<file path="config.mk">
export PLATFORM = ihp-sg13g2
export DESIGN_NAME = branch_predictor
export DESIGN_NICKNAME = d
export VERILOG_FILES = /design/src/rtl/branch_predictor_pkg.sv /design/src/rtl/branch_predictor_sat_counter2.sv /design/src/rtl/branch_predictor.sv
export SDC_FILE = /design/constraint.sdc
export NUM_CORES = 2
export LEC_CHECK = 0
export BUFFER_PORTS_ARGS = -buffer_cell sg13g2_buf_2
export CAP_MARGIN = 20
export CELL_PAD_IN_SITES_DETAIL_PLACEMENT = 0
export CELL_PAD_IN_SITES_GLOBAL_PLACEMENT = 1
export CORE_MARGIN = 30
export CORE_UTILIZATION = 50
export DETAILED_ROUTE_END_ITERATION = 6
export GPL_TIMING_DRIVEN = 0
export PLACE_DENSITY = 0.78
export SYNTH_ARGS = -nofsm -noshare
export SYNTH_HDL_FRONTEND = slang
export SYNTH_SLANG_ARGS = --single-unit
</file>
<file path="constraint.sdc">
create_clock -name clk -period 24.3 [get_ports clk]
set_input_delay 4.86 -clock clk [delete_from_list [all_inputs] [get_ports clk]]
set_output_delay 4.86 -clock clk [all_outputs]
set_load 0.1 [all_outputs]
</file>
<file path="src/rtl/branch_predictor_pkg.sv">
// Shared pipeline constants for the branch predictor: counter encodings,
// default table depth and PC bit positions for index/tag extraction.
package branch_predictor_pkg;

    typedef enum logic [1:0] {
        SNT = 2'b00,
        WNT = 2'b01,
        WT  = 2'b10,
        ST  = 2'b11
    } ctr_t;

    localparam int unsigned DEF_ENTRIES = 16;
    localparam int unsigned PC_W        = 32;
    localparam int unsigned IDX_LSB     = 2;

endpackage

</file>
<file path="src/rtl/branch_predictor_sat_counter2.sv">
// Two-bit saturating predictor counter: steps toward ST on taken,
// toward SNT on not-taken, and holds at either end.
module sat_counter2
    import branch_predictor_pkg::*;
(
    input  ctr_t state,
    input  logic taken,
    output ctr_t next_state
);

    always_comb begin
        next_state = state;
        unique case (state)
            SNT: next_state = taken ? WNT : SNT;
            WNT: next_state = taken ? WT  : SNT;
            WT:  next_state = taken ? ST  : WNT;
            ST:  next_state = taken ? ST  : WT;
            default: next_state = state;
        endcase
    end

endmodule

</file>
<file path="src/rtl/branch_predictor.sv">
// Direct-mapped branch target buffer with 2-bit direction counters,
// zero-latency lookup from registered state and saturating statistics.
module branch_predictor
    import branch_predictor_pkg::*;
#(
    parameter int unsigned ENTRIES = DEF_ENTRIES,
    parameter int unsigned CNT_W   = 16
) (
    input  logic             clk,
    input  logic             rst,
    input  logic [PC_W-1:0]  PC_F,
    output logic             Br_Dectected,
    output logic             Br_PredictedBit,
    output logic [PC_W-1:0]  Pred_Target,
    input  logic             Br_Dectected_Ex,
    input  logic [PC_W-1:0]  PC_Ex,
    input  logic             Br_Taken_Ex,
    input  logic [PC_W-1:0]  Target_Ex,
    input  logic             Pred_Taken_Ex,
    output logic             Mispredict,
    output logic [CNT_W-1:0] Br_Count,
    output logic [CNT_W-1:0] Miss_Count
);

    localparam int unsigned IDX     = $clog2(ENTRIES);
    localparam int unsigned TAG_LSB = IDX_LSB + IDX;
    localparam int unsigned TAG_W   = PC_W - TAG_LSB;

    logic             valid_q [ENTRIES];
    logic [TAG_W-1:0] tag_q   [ENTRIES];
    ctr_t             ctr_q   [ENTRIES];
    logic [PC_W-1:0]  tgt_q   [ENTRIES];

    logic [IDX-1:0]   f_idx, e_idx;
    logic [TAG_W-1:0] f_tag, e_tag;
    logic             f_hit, e_hit;
    ctr_t             e_next;

    assign f_idx = PC_F[IDX_LSB +: IDX];
    assign f_tag = PC_F[PC_W-1:TAG_LSB];
    assign e_idx = PC_Ex[IDX_LSB +: IDX];
    assign e_tag = PC_Ex[PC_W-1:TAG_LSB];

    // Lookup reads only registered contents, so a same-cycle update is not visible yet
    always_comb begin
        f_hit           = valid_q[f_idx] && (tag_q[f_idx] == f_tag);
        Br_Dectected    = f_hit;
        Br_PredictedBit = f_hit & ctr_q[f_idx][1];
        Pred_Target     = f_hit ? tgt_q[f_idx] : '0;
    end

    assign e_hit      = valid_q[e_idx] && (tag_q[e_idx] == e_tag);
    assign Mispredict = Br_Dectected_Ex & (Br_Taken_Ex ^ Pred_Taken_Ex);

    sat_counter2 u_sat (
        .state      (ctr_q[e_idx]),
        .taken      (Br_Taken_Ex),
        .next_state (e_next)
    );

    always_ff @(posedge clk or posedge rst) begin
        if (rst) begin
            for (int unsigned i = 0; i < ENTRIES; i++) begin
                valid_q[i] <= 1'b0;
                tag_q[i]   <= '0;
                ctr_q[i]   <= WNT;
                tgt_q[i]   <= '0;
            end
        end else if (Br_Dectected_Ex) begin
            valid_q[e_idx] <= 1'b1;
            tag_q[e_idx]   <= e_tag;
            if (e_hit) begin
                ctr_q[e_idx] <= e_next;
            end else begin
                ctr_q[e_idx] <= Br_Taken_Ex ? WT : WNT;
            end
            // A miss always installs the target; a hit refreshes it only when taken
            if (!e_hit || Br_Taken_Ex) begin
                tgt_q[e_idx] <= Target_Ex;
            end
        end
    end

    always_ff @(posedge clk or posedge rst) begin
        if (rst) begin
            Br_Count   <= '0;
            Miss_Count <= '0;
        end else if (Br_Dectected_Ex) begin
            if (Br_Count != '1) begin
                Br_Count <= Br_Count + 1'b1;
            end
            if (Mispredict && (Miss_Count != '1)) begin
                Miss_Count <= Miss_Count + 1'b1;
            end
        end
    end

endmodule

</file>
==> results_dict.tcl <==
set metrics [dict create \
    muxShareOfSynthArea_pct 36.62 \
    die_w_um 492.3 \
    io_pins 168 \
    synth_xor_area_share_pct 1.352 \
    cp_top_family "buffers and inverters" \
    drv_slew 0 \
    place_congestion 0.5046 \
    syn-cell-area_mm2 0.09342 \
    rsz0062_at_grt "false" \
    placedInstanceArea_mm2 0.09764 \
    finalPower_mw 5.185 \
    crit_path_top_delay_cell "buf_1" \
    p_leak_nw 5963 \
    crit_path_end_kind "output port" \
    yosys.area_share.simple_pct 2.608 \
    timing.critical_path.from "PC_F[3]" \
    cp_data_arrival_time_ns 9.98 \
    grt_max_degree 17 \
    drive_above_1_share_pct 11.24 \
    post-place-ws_ns 9.598 \
    r2r_start "tag_q[181]" \
    taps 0 \
    mostFrequentLayoutCell "mux2_1" \
    hp-start "Miss_Count[9]" \
    grt_use_total_pct 12.47 \
    start_util_pct 50.19 \
    dr_total_vias 32030 \
    dpl.hpwl_um 182400 \
    whs_ns 0.2872 \
    cts_setup_buffers 0 \
    max_slew.worst_pin.slew_ns 0.7597 \
    fin_crit_ns 14.84 \
    min_path_cells 1 \
    final_cells 4039 \
    numCtsBuffers 175 \
    cts_hold_buf 0 \
    worst_path_most_repeated_cell "buf_2" \
    min_to "Miss_Count[9]" \
    drt_pre_antenna_iters 5 \
    dieArea_mm2 0.2423 \
    cp_max_fo 8 \
    synth_compound_area_share_pct 0.8679 \
    postLayoutSetupSlackWorst_ns 9.460 \
    multi_input_area_mm2 0.03872 \
    setup_violations 0 \
    relSlewSlack_pct 69.70 \
    critPathLaunchType "primary input" \
    ff2ff_path_depth 14 \
    design_area_mm2 0.1057 \
    root_buffer "buf_16" \
    hold_viol 0 \
    htree_levels 5 \
    grt_overflow 0 \
    fin_tns_setup_ns 0 \
    drv_fanout 1 \
    critical_path_buf_inv_count 10 \
    power_per_cell_area_mw_per_mm2 49.07 \
    grt_pass1_wl_um 327400 \
    hold_path.class "register to register" \
    ir_drop_uv 754.3 \
    final_cell_mix "mux2_1 (1,035), dfrbpq_1 (1,008), buf_1 (687)" \
    maxCapViolations 0 \
    worstReg2RegEnd "tgt_q[259]" \
    synth_comb_area_leader "multiplexers" \
    cts_resized 0 \
    ys_warn_count 1 \
    nFillCells 8803 \
    core_area_mm2 0.1862 \
    antenna_found_initial 2 \
    wl_per_cell_um 59.33 \
    first_global_vias 34130 \
    regToRegSetupSlack_ns 21.09 \
    placed_cells 3862 \
    fin_crit_sh_pct 61.07 \
    fmax_mhz 67.38 \
    layout.nets 4140 \
    ys_types 34 \
    crit_chain "buf_2, buf_1, buf_2, buf_1, buf_4, buf_1, mux4_1, xnor2_1, nand4_1, nor2_1, nand4_1, buf_2, buf_2, buf_1, nor2b_1, buf_2" \
    rows 114 \
    antennaDiodeCount 0 \
    io_buffers 98 \
    violations "fanout limit" \
    seqCellArea_mm2 0.04938 \
    crit_cells 16 \
    outcome "finished with violations" \
    die_h_um 492.3 \
    drt_iter0_markers 2126 \
    syn_area_per_cell_um2 28.27 \
    via_per_inst 7.931 \
    clk_pin_slew_ns 0.02 \
    synth-seq-area-share_pct 52.86 \
    drtAntennaViolNets 0 \
    crit_path_max_incr_delay_ns 0.55 \
    area_growth_pct 13.11 \
    clockBufferDepth 4 \
    clock_sinks 1008 \
    cts_tree "done" \
    cp.required_ns 19.44 \
    ys_ff_latch 1008 \
    syn_nets 3406 \
    syn_inst 3305 \
    drc 0 \
    critical_path_class "primary input to output port" \
    skew_ns 0.03112 \
    wl_um 239600 \
    fin_util_pct 56.77 \
    clk-insertion-delay-late_ns 0.42 \
]
==> cells in the mapped netlist (all sizes together) <==
| cell type | number | area, um^2 |
|---|---|---|
| a21o | 16 | 203.2 |
| a21oi | 29 | 263.1 |
| a221oi | 3 | 43.55 |
| a22oi | 6 | 65.09 |
| and2 | 11 | 99.79 |
| and3 | 1 | 12.70 |
| and4 | 4 | 58.06 |
| buf | 393 | 5202 |
| dfrbpq | 1008 | 49380 |
| inv | 21 | 119.8 |
| mux2 | 1035 | 18780 |
| mux4 | 405 | 15430 |
| nand2 | 62 | 486.3 |
| nand2b | 34 | 308.4 |
| nand3 | 16 | 145.2 |
| nand3b | 3 | 38.10 |
| nand4 | 17 | 185.1 |
| nor2 | 63 | 457.2 |
| nor2b | 39 | 353.8 |
| nor3 | 7 | 70.76 |
| nor4 | 6 | 87.09 |
| o21ai | 26 | 235.9 |
| or2 | 10 | 90.72 |
| or4 | 3 | 43.55 |
| xnor2 | 54 | 783.8 |
| xor2 | 33 | 479.0 |
==> sequential cells by signal, indices dropped and copies added (netlist names) <==
signal	flops
tgt_q	512
tag_q	416
ctr_q	32
Br_Count	16
Miss_Count	16
valid_q	16
==> power by group <==
group / internal (mW) / total, mW / switching, mW
Clock: 1.06 / 1.60 / 0.533
Sequential: 2.73 / 2.89 / 0.165
Combinational: 0.410 / 0.696 / 0.285
==> worst max path at each step <==
stage / end / slack [ns]
after floorplan: Br_Count[0] / 2.36
after global placement: Miss_Count[3] / -4.50
after detailed placement: Pred_Target[30] / 9.60
after CTS: Pred_Target[30] / 9.59
after global routing: Pred_Target[30] / 9.36
final: Pred_Target[30] / 9.46
==> layer usage <==
metal / vias to the layer above / routed length, um / global-route usage, %
Metal1: 15020 / - / -
Metal3: 892 / 121700 / 23.06
Metal2: 16040 / 107100 / 26.16
Metal4: 79 / 8863 / 0.6332
Metal5: - / 1924 / 0.2404
==> cell families (layout without fill, tap and decap cells) <==
logic type | Yosys count | count (layout)
AO/OA/AOI/OAI | 80 | 80
XOR/XNOR | 87 | 87
buffers and inverters | 414 | 1148
flip-flops | 1008 | 1008
multiplexers | 1440 | 1440
AND/OR/NAND/NOR | 276 | 276
==> final cells by class <==
cell class / instances / share of cell area [%]
Multi-Input combinational cell: 1883 / 36.64
Clock buffer: 177 / 7.598
Buffer: 393 / 4.923
Timing Repair Buffer: 557 / 3.994
Sequential cell: 1008 / 46.73
Inverter: 21 / 0.1133
Power figures use the tool's default switching activity.
